### src/rtl/k_lsu_pkg.sv
// Shared types and helpers for the k_load_store_unit data-memory initiator.
// Holds the FSM encoding, access-size codes and byte-lane arithmetic.
package k_lsu_pkg;

    typedef enum logic [2:0] {
        ST_IDLE  = 3'd0,
        ST_RD    = 3'd1,
        ST_WR    = 3'd2,
        ST_FIN   = 3'd3,
        ST_FAULT = 3'd4
    } state_t;

    localparam logic [1:0] SZ_BYTE = 2'b00;
    localparam logic [1:0] SZ_HALF = 2'b01;
    localparam logic [1:0] SZ_WORD = 2'b10;

    // Bit offset of the addressed lane inside the memory word; words sit at 0.
    function automatic logic [4:0] lane_shift(input logic [1:0] lane,
                                              input logic [1:0] size,
                                              input logic       big_endian);
        logic [4:0] shift;
        shift = 5'd0;
        if (size == SZ_BYTE) begin
            shift = {(big_endian ? ~lane : lane), 3'b000};
        end else if (size == SZ_HALF) begin
            shift = {(big_endian ? ~lane[1] : lane[1]), 4'b0000};
        end
        return shift;
    endfunction

    // Size code 11 behaves as a word, so any size with bit 1 set needs addr[1:0]=0.
    function automatic logic addr_misaligned(input logic [1:0] lane,
                                             input logic [1:0] size);
        return ((size == SZ_HALF) && lane[0]) || (size[1] && (lane != 2'b00));
    endfunction

endpackage

### src/rtl/k_lsu_lane.sv
// Combinational byte/half lane logic: sign/zero-extending extract (MERGE=0)
// or read-modify-write merge of right-justified store data (MERGE=1).
module k_lsu_lane
    import k_lsu_pkg::*;
#(
    parameter bit BIG_ENDIAN = 1'b0,
    parameter bit MERGE      = 1'b0
) (
    input  logic [31:0] word,
    input  logic [31:0] wdata,
    input  logic [1:0]  lane,
    input  logic [1:0]  size,
    input  logic        is_unsigned,
    output logic [31:0] result
);

    logic [4:0]  shift;
    logic [15:0] aligned;
    logic [31:0] lane_mask;
    logic [31:0] extracted;
    logic [31:0] merged;

    always_comb begin
        shift   = lane_shift(lane, size, BIG_ENDIAN);
        aligned = 16'(word >> shift);
        case (size)
            SZ_BYTE: begin
                lane_mask = 32'h0000_00FF;
                extracted = {{24{~is_unsigned & aligned[7]}}, aligned[7:0]};
            end
            SZ_HALF: begin
                lane_mask = 32'h0000_FFFF;
                extracted = {{16{~is_unsigned & aligned[15]}}, aligned[15:0]};
            end
            default: begin
                lane_mask = 32'hFFFF_FFFF;
                extracted = word;
            end
        endcase
        // Lanes outside the mask come straight from the read word.
        merged = (word & ~(lane_mask << shift)) | ((wdata & lane_mask) << shift);
        result = MERGE ? merged : extracted;
    end

endmodule

### src/rtl/k_load_store_unit.sv
// MEM-stage load/store initiator: word transactions on a req/ack handshake,
// read-modify-write for sub-word stores, alignment and ack-timeout faults.
module k_load_store_unit
    import k_lsu_pkg::*;
#(
    parameter bit BIG_ENDIAN  = 1'b0,
    parameter int ACK_TIMEOUT = 255
) (
    input  logic        K_clk,
    input  logic        K_reset,
    input  logic        K_req,
    input  logic        K_is_store,
    input  logic [1:0]  K_size,
    input  logic        K_unsigned,
    input  logic [31:0] K_addr,
    input  logic [31:0] K_wdata,
    output logic [31:0] K_rdata,
    output logic        K_busy,
    output logic        K_done,
    output logic        K_misaligned,
    output logic        K_timeout,
    output logic        K_mem_req,
    output logic        K_mem_we,
    output logic [31:0] K_mem_addr,
    output logic [31:0] K_mem_wdata,
    input  logic [31:0] K_mem_rdata,
    input  logic        K_mem_ack
);

    localparam logic [15:0] CNT_LAST = 16'(ACK_TIMEOUT - 1);

    state_t      state_reg, state_next;
    logic [1:0]  lane_reg, lane_next;
    logic [1:0]  size_reg, size_next;
    logic        is_store_reg, is_store_next;
    logic        unsigned_reg, unsigned_next;
    logic [31:0] wdata_reg, wdata_next;
    logic [31:0] word_reg, word_next;
    logic [15:0] cnt_reg, cnt_next;
    logic        timed_out_reg, timed_out_next;
    logic        mem_req_reg, mem_req_next;
    logic        mem_we_reg, mem_we_next;
    logic [31:0] mem_addr_reg, mem_addr_next;
    logic [31:0] mem_wdata_reg, mem_wdata_next;
    logic [31:0] rdata_reg, rdata_next;
    logic        busy_reg, done_reg, done_next;
    logic        misaligned_reg, misaligned_next;
    logic        timeout_reg, timeout_next;
    logic [31:0] load_value, store_word;
    logic        ack_expired;

    k_lsu_lane #(.BIG_ENDIAN(BIG_ENDIAN), .MERGE(1'b0)) u_extract (
        .word(word_reg), .wdata(wdata_reg), .lane(lane_reg), .size(size_reg),
        .is_unsigned(unsigned_reg), .result(load_value)
    );

    k_lsu_lane #(.BIG_ENDIAN(BIG_ENDIAN), .MERGE(1'b1)) u_merge (
        .word(word_reg), .wdata(wdata_reg), .lane(lane_reg), .size(size_reg),
        .is_unsigned(unsigned_reg), .result(store_word)
    );

    assign ack_expired = (cnt_reg == CNT_LAST);

    always_comb begin
        state_next      = state_reg;
        lane_next       = lane_reg;
        size_next       = size_reg;
        is_store_next   = is_store_reg;
        unsigned_next   = unsigned_reg;
        wdata_next      = wdata_reg;
        word_next       = word_reg;
        cnt_next        = cnt_reg;
        timed_out_next  = timed_out_reg;
        mem_req_next    = mem_req_reg;
        mem_we_next     = mem_we_reg;
        mem_addr_next   = mem_addr_reg;
        mem_wdata_next  = mem_wdata_reg;
        rdata_next      = rdata_reg;
        done_next       = 1'b0;
        misaligned_next = 1'b0;
        timeout_next    = 1'b0;
        case (state_reg)
            ST_IDLE: begin
                if (K_req) begin
                    lane_next      = K_addr[1:0];
                    size_next      = K_size;
                    is_store_next  = K_is_store;
                    unsigned_next  = K_unsigned;
                    wdata_next     = K_wdata;
                    mem_addr_next  = {K_addr[31:2], 2'b00};
                    cnt_next       = 16'd0;
                    timed_out_next = 1'b0;
                    if (addr_misaligned(K_addr[1:0], K_size)) begin
                        state_next      = ST_FAULT;
                        done_next       = 1'b1;
                        misaligned_next = 1'b1;
                        rdata_next      = 32'd0;
                    end else if (K_is_store && K_size[1]) begin
                        state_next     = ST_WR;
                        mem_req_next   = 1'b1;
                        mem_we_next    = 1'b1;
                        mem_wdata_next = K_wdata;
                    end else begin
                        state_next   = ST_RD;
                        mem_req_next = 1'b1;
                        mem_we_next  = 1'b0;
                    end
                end
            end
            ST_RD: begin
                if (K_mem_ack) begin
                    word_next    = K_mem_rdata;
                    mem_req_next = 1'b0;
                    state_next   = is_store_reg ? ST_WR : ST_FIN;
                end else if (ack_expired) begin
                    mem_req_next   = 1'b0;
                    timed_out_next = 1'b1;
                    state_next     = ST_FIN;
                end else begin
                    cnt_next = cnt_reg + 16'd1;
                end
            end
            ST_WR: begin
                // Arriving from RD, req is low for this one cycle while the merge settles.
                if (!mem_req_reg) begin
                    mem_req_next   = 1'b1;
                    mem_we_next    = 1'b1;
                    mem_wdata_next = store_word;
                    cnt_next       = 16'd0;
                end else if (K_mem_ack) begin
                    mem_req_next = 1'b0;
                    mem_we_next  = 1'b0;
                    state_next   = ST_FIN;
                end else if (ack_expired) begin
                    mem_req_next   = 1'b0;
                    mem_we_next    = 1'b0;
                    timed_out_next = 1'b1;
                    state_next     = ST_FIN;
                end else begin
                    cnt_next = cnt_reg + 16'd1;
                end
            end
            ST_FIN: begin
                done_next    = 1'b1;
                timeout_next = timed_out_reg;
                rdata_next   = (is_store_reg || timed_out_reg) ? 32'd0 : load_value;
                state_next   = ST_IDLE;
            end
            ST_FAULT: state_next = ST_IDLE;
            default:  state_next = ST_IDLE;
        endcase
    end

    always_ff @(posedge K_clk or posedge K_reset) begin
        if (K_reset) begin
            state_reg      <= ST_IDLE;
            lane_reg       <= 2'd0;
            size_reg       <= 2'd0;
            is_store_reg   <= 1'b0;
            unsigned_reg   <= 1'b0;
            wdata_reg      <= 32'd0;
            word_reg       <= 32'd0;
            cnt_reg        <= 16'd0;
            timed_out_reg  <= 1'b0;
            mem_req_reg    <= 1'b0;
            mem_we_reg     <= 1'b0;
            mem_addr_reg   <= 32'd0;
            mem_wdata_reg  <= 32'd0;
            rdata_reg      <= 32'd0;
            busy_reg       <= 1'b0;
            done_reg       <= 1'b0;
            misaligned_reg <= 1'b0;
            timeout_reg    <= 1'b0;
        end else begin
            state_reg      <= state_next;
            lane_reg       <= lane_next;
            size_reg       <= size_next;
            is_store_reg   <= is_store_next;
            unsigned_reg   <= unsigned_next;
            wdata_reg      <= wdata_next;
            word_reg       <= word_next;
            cnt_reg        <= cnt_next;
            timed_out_reg  <= timed_out_next;
            mem_req_reg    <= mem_req_next;
            mem_we_reg     <= mem_we_next;
            mem_addr_reg   <= mem_addr_next;
            mem_wdata_reg  <= mem_wdata_next;
            rdata_reg      <= rdata_next;
            busy_reg       <= (state_next != ST_IDLE);
            done_reg       <= done_next;
            misaligned_reg <= misaligned_next;
            timeout_reg    <= timeout_next;
        end
    end

    assign K_rdata      = rdata_reg;
    assign K_busy       = busy_reg;
    assign K_done       = done_reg;
    assign K_misaligned = misaligned_reg;
    assign K_timeout    = timeout_reg;
    assign K_mem_req    = mem_req_reg;
    assign K_mem_we     = mem_we_reg;
    assign K_mem_addr   = mem_addr_reg;
    assign K_mem_wdata  = mem_wdata_reg;

endmodule

### config.mk
export PLATFORM = ihp-sg13g2
export DESIGN_NAME = k_load_store_unit
export DESIGN_NICKNAME = d
export VERILOG_FILES = /design/src/rtl/k_lsu_pkg.sv /design/src/rtl/k_lsu_lane.sv /design/src/rtl/k_load_store_unit.sv
export SDC_FILE = /design/constraint.sdc
export NUM_CORES = 1
export LEC_CHECK = 0
export BUFFER_PORTS_ARGS = -buffer_cell sg13g2_buf_2
export CELL_PAD_IN_SITES_DETAIL_PLACEMENT = 1
export CELL_PAD_IN_SITES_GLOBAL_PLACEMENT = 2
export CORE_MARGIN = 17
export CORE_UTILIZATION = 30
export DETAILED_ROUTE_END_ITERATION = 16
export PLACE_DENSITY_LB_ADDON = 0.12
export SYNTH_ARGS = -nofsm -noshare
export SYNTH_HDL_FRONTEND = slang
export SYNTH_SLANG_ARGS = --single-unit
### constraint.sdc
create_clock -name K_clk -period 3.5 [get_ports K_clk]
set_input_delay 0.35 -clock K_clk [delete_from_list [all_inputs] [get_ports K_clk]]
set_output_delay 0.35 -clock K_clk [all_outputs]
set_load 0.1 [all_outputs]
==> impl_metrics.json, run 1 <==
{
  "place_area_sq_um": 18400,
  "yosys_warnings": 1,
  "finalCritPeriodShare_pct": 53.8,
  "fin_ws_ns": 1.62,
  "critPathTopFamily": "buffers and inverters",
  "final_antenna_net_count": 0,
  "gp_congestion": 0.570,
  "fin_nets": 1162,
  "ys_ff_latch": 189,
  "violations": "max-fanout violations",
  "dieArea_sq_um": 72400,
  "synth_comb_area_leader": "multiplexers",
  "cp-start-kind": "flop",
  "vias": 6884,
  "via_per_inst": 6.50,
  "fin_util_pct": 36.7,
  "path_max_fanout": 8,
  "cts_tree": "built",
  "maxCapViolations": 0,
  "synthSimpleGateAreaFrac_pct": 9.32,
  "power_density_nw_per_um2": 573,
  "cp_common_cell": "buf_1",
  "maxSlewViolCount": 0,
  "clk_latency_ns": 0.37,
  "syn_inst": 780,
  "chipWidth_um": 269,
  "rows": 61,
  "pre_cts_ws_ns": 1.57,
  "tapCellCount": 0,
  "ir_worst_vdd_mv": 12.1,
  "wirelength_mm": 43.8,
  "p_leak_nw": 2190,
  "critPathRequiredTime_ns": 3.75,
  "rsz0062_at_grt": "no",
  "routedWlPerCell_um": 41.4,
  "firstDrtPassIters": 4,
  "ios": 206,
  "clkTransAtPathRegs_ns": 0.03,
  "route.detailed.drc": 0,
  "cp_slowest_cell": "buf_1",
  "die_h_um": 269,
  "nFillCells": 3636,
  "synth_area_sq_um": 16600,
  "cts_buffers": 49,
  "cp_num_buf_inv": 3,
  "layout-drive-gt1-share_pct": 25.4,
  "wl_metal2_mm": 23.1,
  "yosys.area_share.xor_xnor_pct": 0.350,
  "max_slew_margin_pct": 71.4,
  "fp.coreArea_sq_um": 54100,
  "cts_resized": 0,
  "wl_metal4_um": 202,
  "grt_first_pass_wirelength_mm": 63.5,
  "fmaxAchievable_mhz": 532,
  "holdWs_ns": 0.162,
  "overflow": 0,
  "yosysSeqAreaShare_pct": 55.9,
  "io_buffer_count": 203,
  "synthMuxAreaShare_pct": 19.1,
  "route.metal3.wl_mm": 20.5,
  "grt_max_degree": 17,
  "setup_violations": 0,
  "setup.worst_path.end_class": "flop",
  "final_common_cell": "buf_2",
  "layout_common_cells": "203 x buf_2, 189 x dfrbpq_1, 160 x mux2_1, 94 x buf_1, 57 x o21ai_1",
  "start_util_pct": 30.6,
  "cts.sinks": 189,
  "crit_type": "reg -> reg",
  "worst_pin_slew_ns": 0.717,
  "grt_use_total_pct": 7.89,
  "worst_path_largest_cell_delay_ns": 0.26,
  "fin_setup_tns_ns": 0,
  "cp_data_arrival_time_ns": 2.13,
  "syn2layout_area_growth_pct": 19.9,
  "postCtsSetupRepairBufs": 0,
  "cts_root_buffer": "buf_8",
  "cp_cell_sequence": "buf_1 -> nand2b_1 -> nor2_1 -> nand2_1 -> nand2_1 -> buf_1 -> buf_1 -> mux2_1",
  "antennaDiodeCount": 0,
  "postCtsHoldBufs": 0,
  "status": "complete, but fails checks",
  "syn_avg_cell_area_sq_um": 21.2,
  "post_synth_num_cell_types": 36,
  "fin_crit_ns": 1.88,
  "htreeDepth": 5,
  "fin_worst_skew_ns": 0.00884,
  "hp-class": "in -> reg",
  "synth_compound_area_share_pct": 9.90,
  "dp_hpwl_mm": 34.9,
  "synthFlopType": "dfrbpq_1",
  "drt_iter0_markers": 301,
  "antenna_found_initial": 0,
  "grt_pass1_vias": 7930,
  "final-hold-violation-count": 0,
  "cts.path.max_buffers": 3,
  "drv_fanout": 1,
  "fin_area_sq_um": 19900
}
## synth_stat cells (9+ instances only)
master | number | area, sq um
nand3_1 | 27 | 245
nand2_2 | 10 | 109
dfrbpq_1 | 189 | 9260
inv_1 | 24 | 131
a21o_1 | 15 | 191
a21oi_1 | 21 | 191
a221oi_1 | 9 | 131
nand2_1 | 47 | 341
or3_1 | 9 | 114
buf_2 | 33 | 299
nor2_1 | 16 | 116
o21ai_1 | 57 | 517
a22oi_1 | 55 | 597
mux2_1 | 160 | 2900
buf_4 | 11 | 160
and3_1 | 11 | 140
buf_1 | 21 | 152
## path summary, 6_finish.rpt
| path | slack, ns | to | from | cells after the start |
|---|---|---|---|---|
| hold reg to reg | 0.30 | cnt_reg[4] | cnt_reg[4] | 1 |
| hold / removal | 0.16 | K_mem_addr[12] | K_addr[12] | 2 |
| min in group asynchronous | 0.48 | K_rdata[6] | K_reset | 3 |
| setup reg to reg | 1.62 | K_mem_wdata[27] | state_reg[1] | 8 |
| setup / recovery | 1.62 | K_mem_wdata[27] | state_reg[1] | 8 |
| max in group asynchronous | 2.26 | wdata_reg[23] | K_reset | 6 |
## through the flow
step	power, mW	instances
2_1_floorplan	8.28	781
3_3_place_gp	9.42	1007
3_5_place_dp	9.43	1007
4_1_cts	11.5	1059
5_1_grt	11.9	1059
6_report	11.4	1059
## report_power, final
part | switching [mW] | total (mW) | internal (mW)
Combinational | 3.05 | 4.48 | 1.43
Clock | 0.691 | 2.05 | 1.36
Sequential | 0.597 | 4.86 | 4.26
Total | 4.34 | 11.4 | 7.05
## layer usage
layer	vias up	share of wire [%]	track usage, %
Metal1	3528	-	-
Metal2	3302	53	18.7
Metal3	54	47	13.4
Metal4	0	0.46	0
Metal5	-	0	0
## area by class of cell
cell class,instances,area [sq um],share of cell area [%]
clock buffers,49,1500,7.57
multi-input cells,494,6410,32.3
inverters,25,140,0.703
tie cells,2,14.5,0.0730
repair buffers,297,2520,12.7
clock inverters,3,16.3,0.0822
flip-flops and latches,189,9260,46.6
## cell families after synthesis
family / count (synthesis)
flops: 189
mux: 167
simple gates: 165
compound gates: 158
buf+inv: 96
xor+xnor: 4
other cells: 1
Power figures use the tool's default switching activity.
==> run 2, diff against run 1 <==
--- a/config.mk
+++ b/config.mk
@@ -5,6 +5,7 @@
 export SDC_FILE = /design/constraint.sdc
 export NUM_CORES = 1
 export LEC_CHECK = 0
+export ABC_AREA = 1
 export BUFFER_PORTS_ARGS = -buffer_cell sg13g2_buf_2
 export CELL_PAD_IN_SITES_DETAIL_PLACEMENT = 1
 export CELL_PAD_IN_SITES_GLOBAL_PLACEMENT = 2
==> constraint.sdc (replaced) <==
create_clock -name K_clk -period 1.51 [get_ports K_clk]
set_input_delay 0.151 -clock K_clk [delete_from_list [all_inputs] [get_ports K_clk]]
set_output_delay 0.151 -clock K_clk [all_outputs]
set_load 0.1 [all_outputs]
==> run 2 against run 1 <==
  * The run still ends with max-fanout violations unresolved
  * First-iteration DRC count up 16%
  * Die area down 0.95%
  * Power up 120%
  * Flip-flop and latch count unchanged
  * Clock-buffer cell count unchanged
==> impl_metrics.json, run 2 <==
{
  "crit_start": "size_reg[1]",
  "rsz0062_at_grt": "no",
  "overflow": 0,
  "io_buffer_count": 203,
  "firstDrtPassIters": 4,
  "dieArea_sq_um": 71700,
  "gp_congestion": 0.508,
  "sequentialPowerShare_pct": 42.7,
  "fin_worst_skew_ns": 0.00458,
  "final_antenna_net_count": 0,
  "cts_root_buffer": "buf_8",
  "cp_data_arrival_time_ns": 1.63,
  "cts_tree": "built",
  "wl_metal4_um": 258,
  "ys_ff_latch": 189,
  "final_common_cell": "buf_2",
  "p_clk_share_pct": 18.7,
  "fin_util_pct": 41.1,
  "routedWlPerCell_um": 32.4,
  "synth_area_sq_um": 16400,
  "tapCellCount": 0,
  "fin_nets": 1534,
  "grt_first_pass_wirelength_mm": 69.4,
  "chipWidth_um": 268,
  "wl_metal2_mm": 25.2,
  "ys_top_cells_by_area": "dfrbpq_1 56%, o21ai_1 8.5%, mux2_1 6.1%",
  "ios": 206,
  "yosys.area_share.xor_xnor_pct": 0.0886,
  "fmaxAchievable_mhz": 722,
  "dp_hpwl_mm": 36.3,
  "via_per_inst": 5.76,
  "route.detailed.drc": 0,
  "violations": "max-fanout violations",
  "layout_common_cells": "230 x buf_2, 187 x dfrbpq_1, 153 x o21ai_1, 143 x inv_1, 120 x buf_1",
  "clk_latency_ns": 0.37,
  "cts.sinks": 189,
  "syn_inst": 982,
  "grt_use_total_pct": 8.51,
  "vias": 8239,
  "cts.path.max_buffers": 3,
  "crit_type": "reg -> reg",
  "status": "complete, but fails checks",
  "max_slew_margin_pct": 86.8,
  "post_synth_num_cell_types": 30,
  "grt_pass1_vias": 9205,
  "synthSimpleGateAreaFrac_pct": 11.5,
  "worst_pin_slew_ns": 0.331,
  "nFillCells": 3691,
  "final-hold-violation-count": 0,
  "synth_top_area_share_pct": 56.5,
  "hp-class": "in -> reg",
  "setup.worst_path.end_class": "flop",
  "antennaDiodeCount": 0,
  "wirelength_mm": 46.4,
  "setup_violations": 0,
  "layout-drive-gt1-share_pct": 21.9,
  "yosysMostFrequentCell": "dfrbpq_1",
  "rows": 61,
  "switchingPower_mw": 9.89,
  "antenna_found_initial": 0,
  "path_max_fanout": 8,
  "synth_compound_area_share_pct": 17.6,
  "fp.coreArea_sq_um": 53800,
  "drt_iter0_markers": 349,
  "p_leak_nw": 2020,
  "synth_comb_area_leader": "compound AO/OA/AOI/OAI gates",
  "pre_cts_ws_ns": 0.0130,
  "clkTransAtPathRegs_ns": 0.03,
  "fin_setup_tns_ns": 0,
  "p_total_mw": 25.4,
  "finalCritPeriodShare_pct": 91.7,
  "p_int_mw": 15.6,
  "yosys_warnings": 1,
  "r2r-start": "size_reg[1]",
  "synthFlopType": "dfrbpq_1",
  "synth_common_cells": "189 x dfrbpq_1, 153 x o21ai_1, 141 x inv_1",
  "critPathRequiredTime_ns": 1.76,
  "route.metal3.wl_mm": 20.9,
  "syn2layout_area_growth_pct": 34.8,
  "fin_ws_ns": 0.125,
  "syn_avg_cell_area_sq_um": 16.7,
  "start_util_pct": 30.5,
  "maxSlewViolCount": 0,
  "highest_layer": "Metal4",
  "die_h_um": 268,
  "hp-start": "K_wdata[14]",
  "cp-start-kind": "flop",
  "swShare_pct": 38.9,
  "maxCapViolations": 0,
  "synthMuxAreaShare_pct": 6.09,
  "cts_buffers": 49,
  "fin_crit_ns": 1.39,
  "yosysSeqAreaShare_pct": 56.5,
  "grt_max_degree": 17,
  "pwr-share-comb_pct": 38.6,
  "yosys.area.top_type": "dfrbpq_1",
  "ir_worst_vdd_mv": 13.6,
  "htreeDepth": 5,
  "drv_fanout": 1,
  "power_density_nw_per_um2": 1150
}
run 2: area by class of cell:
type                    instances  area, sq um  area share [%]
tie cells                       2         14.5          0.0657
multi-input cells             588         5790            26.2
repair buffers                454         4680            21.2
inverters                     146          827            3.74
clock buffers                  49         1500            6.81
flip-flops and latches        189         9260            41.9
clock inverters                 3         16.3          0.0739
run 2: kinds of logic (layout without fill, tap and decap cells):
group | after synthesis | after routing
compound gates | 298 | 298
xor+xnor | 1 | 1
buf+inv | 204 | 652
flops | 189 | 189
mux | 55 | 55
other cells | 1 | 2
simple gates | 234 | 234
run 2: path summary, 6_finish.rpt:
| path | slack, ns | cells past startpoint | to |
|---|---|---|---|
| setup / recovery | 0.12 | 10 | K_mem_wdata[22] |
| hold / removal | 0.03 | 3 | wdata_reg[14] |
| setup reg to reg | 0.12 | 10 | K_mem_wdata[22] |
| hold reg to reg | 0.30 | 2 | K_rdata[21] |
| max in group asynchronous | 0.91 | 4 | K_mem_addr[18] |
| min in group asynchronous | 0.22 | 3 | K_rdata[12] |
run 2: timing repair:
action | 4_1_cts | 5_1_grt
endpoints found under the hold margin | 98 | 0
hold buffers | 98 | 0
resized for setup | 0 | 19
setup buffers | 0 | 9
setup endpoints to repair | 0 | 69
run 2: through the flow:
step / area, sq um / hold slack (ns) / instances
2_1_floorplan: 16400 / 0.250 / 983
3_5_place_dp: 18900 / 0.291 / 1272
4_1_cts: 22000 / 0.00559 / 1422
3_3_place_gp: 18900 / 0.291 / 1272
6_report: 22100 / 0.0269 / 1431
5_1_grt: 22100 / 0.00957 / 1431
run 2: worst max-delay path, cell delays in order (launching register included):
cell	delay, ns
dfrbpq_2	0.20
nor2_2	0.10
nand2_2	0.17
inv_8	0.05
nor2_2	0.03
buf_2	0.11
buf_1	0.18
a22oi_1	0.11
a21oi_1	0.08
o21ai_1	0.15
o21ai_1	0.06
run 2: power groups by stage:
stage	registers, mW	clock network [mW]	logic, mW
floorplan	14.6	0	3.15
global placement	10.9	0	9.66
detailed placement	11.0	0	9.65
CTS	10.9	4.84	9.85
global route	11.1	5.06	10.5
finish	10.9	4.76	9.82
run 2: layer usage:
metal | vias up | global-route usage [%]
Metal5 | - | 0
Metal4 | 0 | 0
Metal3 | 49 | 13.7
Metal2 | 3869 | 21.1
Metal1 | 4321 | -
==> run 3, diff against run 2 <==
--- a/config.mk
+++ b/config.mk
@@ -9,8 +9,8 @@
 export BUFFER_PORTS_ARGS = -buffer_cell sg13g2_buf_2
 export CELL_PAD_IN_SITES_DETAIL_PLACEMENT = 1
 export CELL_PAD_IN_SITES_GLOBAL_PLACEMENT = 2
-export CORE_MARGIN = 17
-export CORE_UTILIZATION = 30
+export CORE_MARGIN = 35
+export CORE_UTILIZATION = 33
 export DETAILED_ROUTE_END_ITERATION = 16
 export PLACE_DENSITY_LB_ADDON = 0.12
 export SYNTH_ARGS = -nofsm -noshare
==> run 3 against run 2 <==
  * The run still ends with max-fanout violations unresolved
  * Clock power shrank 1%
  * Sequential share of layout area is essentially flat
  * Global-route usage shrank 1.3 points
  * Largest cell class unchanged
==> impl_metrics.json, run 3 (synthesis results as in run 2) <==
{
  "clkTransAtPathRegs_ns": 0.03,
  "dieArea_sq_um": 85800,
  "final-hold-violation-count": 0,
  "maxSlewViolCount": 0,
  "fmaxAchievable_mhz": 717,
  "ios": 206,
  "tapCellCount": 0,
  "grt_use_total_pct": 7.22,
  "p_int_mw": 15.6,
  "crit_start": "cnt_reg[2]",
  "die_h_um": 293,
  "via_per_inst": 5.67,
  "start_util_pct": 33.6,
  "p_clk_share_pct": 18.5,
  "io_buffer_count": 203,
  "sequentialPowerShare_pct": 42.7,
  "worstReg2RegEnd": "cnt_reg[15]",
  "critPathRequiredTime_ns": 1.77,
  "maxCapViolations": 0,
  "switchingPower_mw": 9.91,
  "fin_nets": 1527,
  "dp_hpwl_mm": 38.8,
  "layout_common_cells": "220 x buf_2, 188 x dfrbpq_1, 153 x o21ai_1, 143 x inv_1, 119 x buf_1",
  "wirelength_mm": 47.9,
  "firstDrtPassIters": 4,
  "reg2reg_slack_ns": 0.12,
  "grt_max_degree": 17,
  "worst_pin_slew_ns": 0.336,
  "layout-drive-gt1-share_pct": 21.6,
  "syn2layout_area_growth_pct": 34.8,
  "cp_data_arrival_time_ns": 1.66,
  "r2r-start": "cnt_reg[2]",
  "htreeDepth": 5,
  "fin_crit_ns": 1.39,
  "grt_pass1_vias": 9100,
  "violations": "max-fanout violations",
  "swShare_pct": 38.9,
  "cts_root_buffer": "buf_8",
  "setup_violations": 0,
  "cts_buffers": 49,
  "final_antenna_net_count": 0,
  "drt_iter0_markers": 290,
  "antenna_found_initial": 0,
  "final_common_cell": "buf_2",
  "clk_latency_ns": 0.38,
  "chipWidth_um": 293,
  "drv_fanout": 1,
  "p_leak_nw": 1710,
  "power_density_nw_per_um2": 1150,
  "fp.coreArea_sq_um": 48800,
  "status": "complete, but fails checks",
  "reg2regPathDepth": 8,
  "cts.sinks": 189,
  "routedWlPerCell_um": 33.7,
  "overflow": 0,
  "route.detailed.drc": 0,
  "cts_tree": "built",
  "gp_congestion": 0.547,
  "finalCritPeriodShare_pct": 92.4,
  "cts.path.max_buffers": 3,
  "setup.worst_path.end_class": "flop",
  "vias": 8074,
  "holdWs_ns": 0.0165,
  "cp-start-kind": "flop",
  "hp-start": "K_wdata[14]",
  "max_slew_margin_pct": 86.6,
  "rows": 58,
  "crit_type": "reg -> reg",
  "ir_worst_vdd_mv": 24.2,
  "hp-class": "in -> reg",
  "pwr-share-comb_pct": 38.8,
  "critPathCapture": "cnt_reg[15]",
  "path_max_fanout": 4,
  "fin_util_pct": 45.3,
  "fin_worst_skew_ns": 0.00517,
  "grt_first_pass_wirelength_mm": 69.0,
  "p_total_mw": 25.5,
  "antennaDiodeCount": 0
}
run 3: stage by stage:
stage                     cell area [sq um]  setup TNS, ns  std cells  setup slack [ns]
final                                 22100              0       1424             0.115
after global placement                18800              0       1260            0.0538
after floorplan                       16400              0        983            0.0462
after detailed placement              18800              0       1260            0.0334
after global routing                  22100        -0.0291       1424           -0.0197
after CTS                             22000              0       1410            0.0192
run 3: critical path: stages (launching register included):
cell and delay (ns):
dfrbpq_1 0.21, nand2_1 0.09, nor2_2 0.09, nand3_1 0.15, nor3_2 0.18, nand4_1 0.22
nor3_2 0.13, nand3_1 0.10, nor2b_1 0.09
run 3: worst min path at each step:
stage               slack (ns)       endpoint  cells after the start
finish                    0.02  wdata_reg[14]                      3
global route              0.02  wdata_reg[14]                      3
global placement          0.29    K_rdata[16]                      2
detailed placement        0.29    K_rdata[17]                      2
CTS                      0.007  wdata_reg[14]                      3
floorplan                 0.25    lane_reg[0]                      2
run 3: per-layer routing:
| layer | wire, um | vias to the layer above | GRT usage (%) | share of wire (%) |
|---|---|---|---|---|
| Metal2 | 24800 | 3734 | 16.7 | 52 |
| Metal3 | 22900 | 48 | 12.5 | 48 |
| Metal5 | 0 | - | 0 | 0 |
| Metal4 | 314 | 0 | 0.0546 | 0.65 |
| Metal1 | - | 4292 | - | - |
run 3: repair_timing:
item | in CTS | in global routing
hold endpoints to repair | 98 | 0
endpoints found under the setup margin | 0 | 55
resized for setup | 0 | 10
setup buffers | 0 | 14
hold buffers | 98 | 0
run 3: area by class of cell:
class | instances | area [sq um]
Sequential cell | 189 | 9260
Multi-Input combinational cell | 588 | 5800
Timing Repair Buffer | 447 | 4680
Inverter | 146 | 827
Clock inverter | 3 | 16.3
Fill cell | 3314 | 26700
Tie cell | 2 | 14.5
Clock buffer | 49 | 1500
run 3: power groups by stage:
stage / combinational [mW] / sequential, mW / clock, mW
finish: 9.90 / 10.9 / 4.71
detailed placement: 9.75 / 10.9 / 0
global route: 10.6 / 11.1 / 5.01
floorplan: 3.15 / 14.6 / 0
CTS: 9.95 / 10.9 / 4.80
global placement: 9.74 / 10.9 / 0
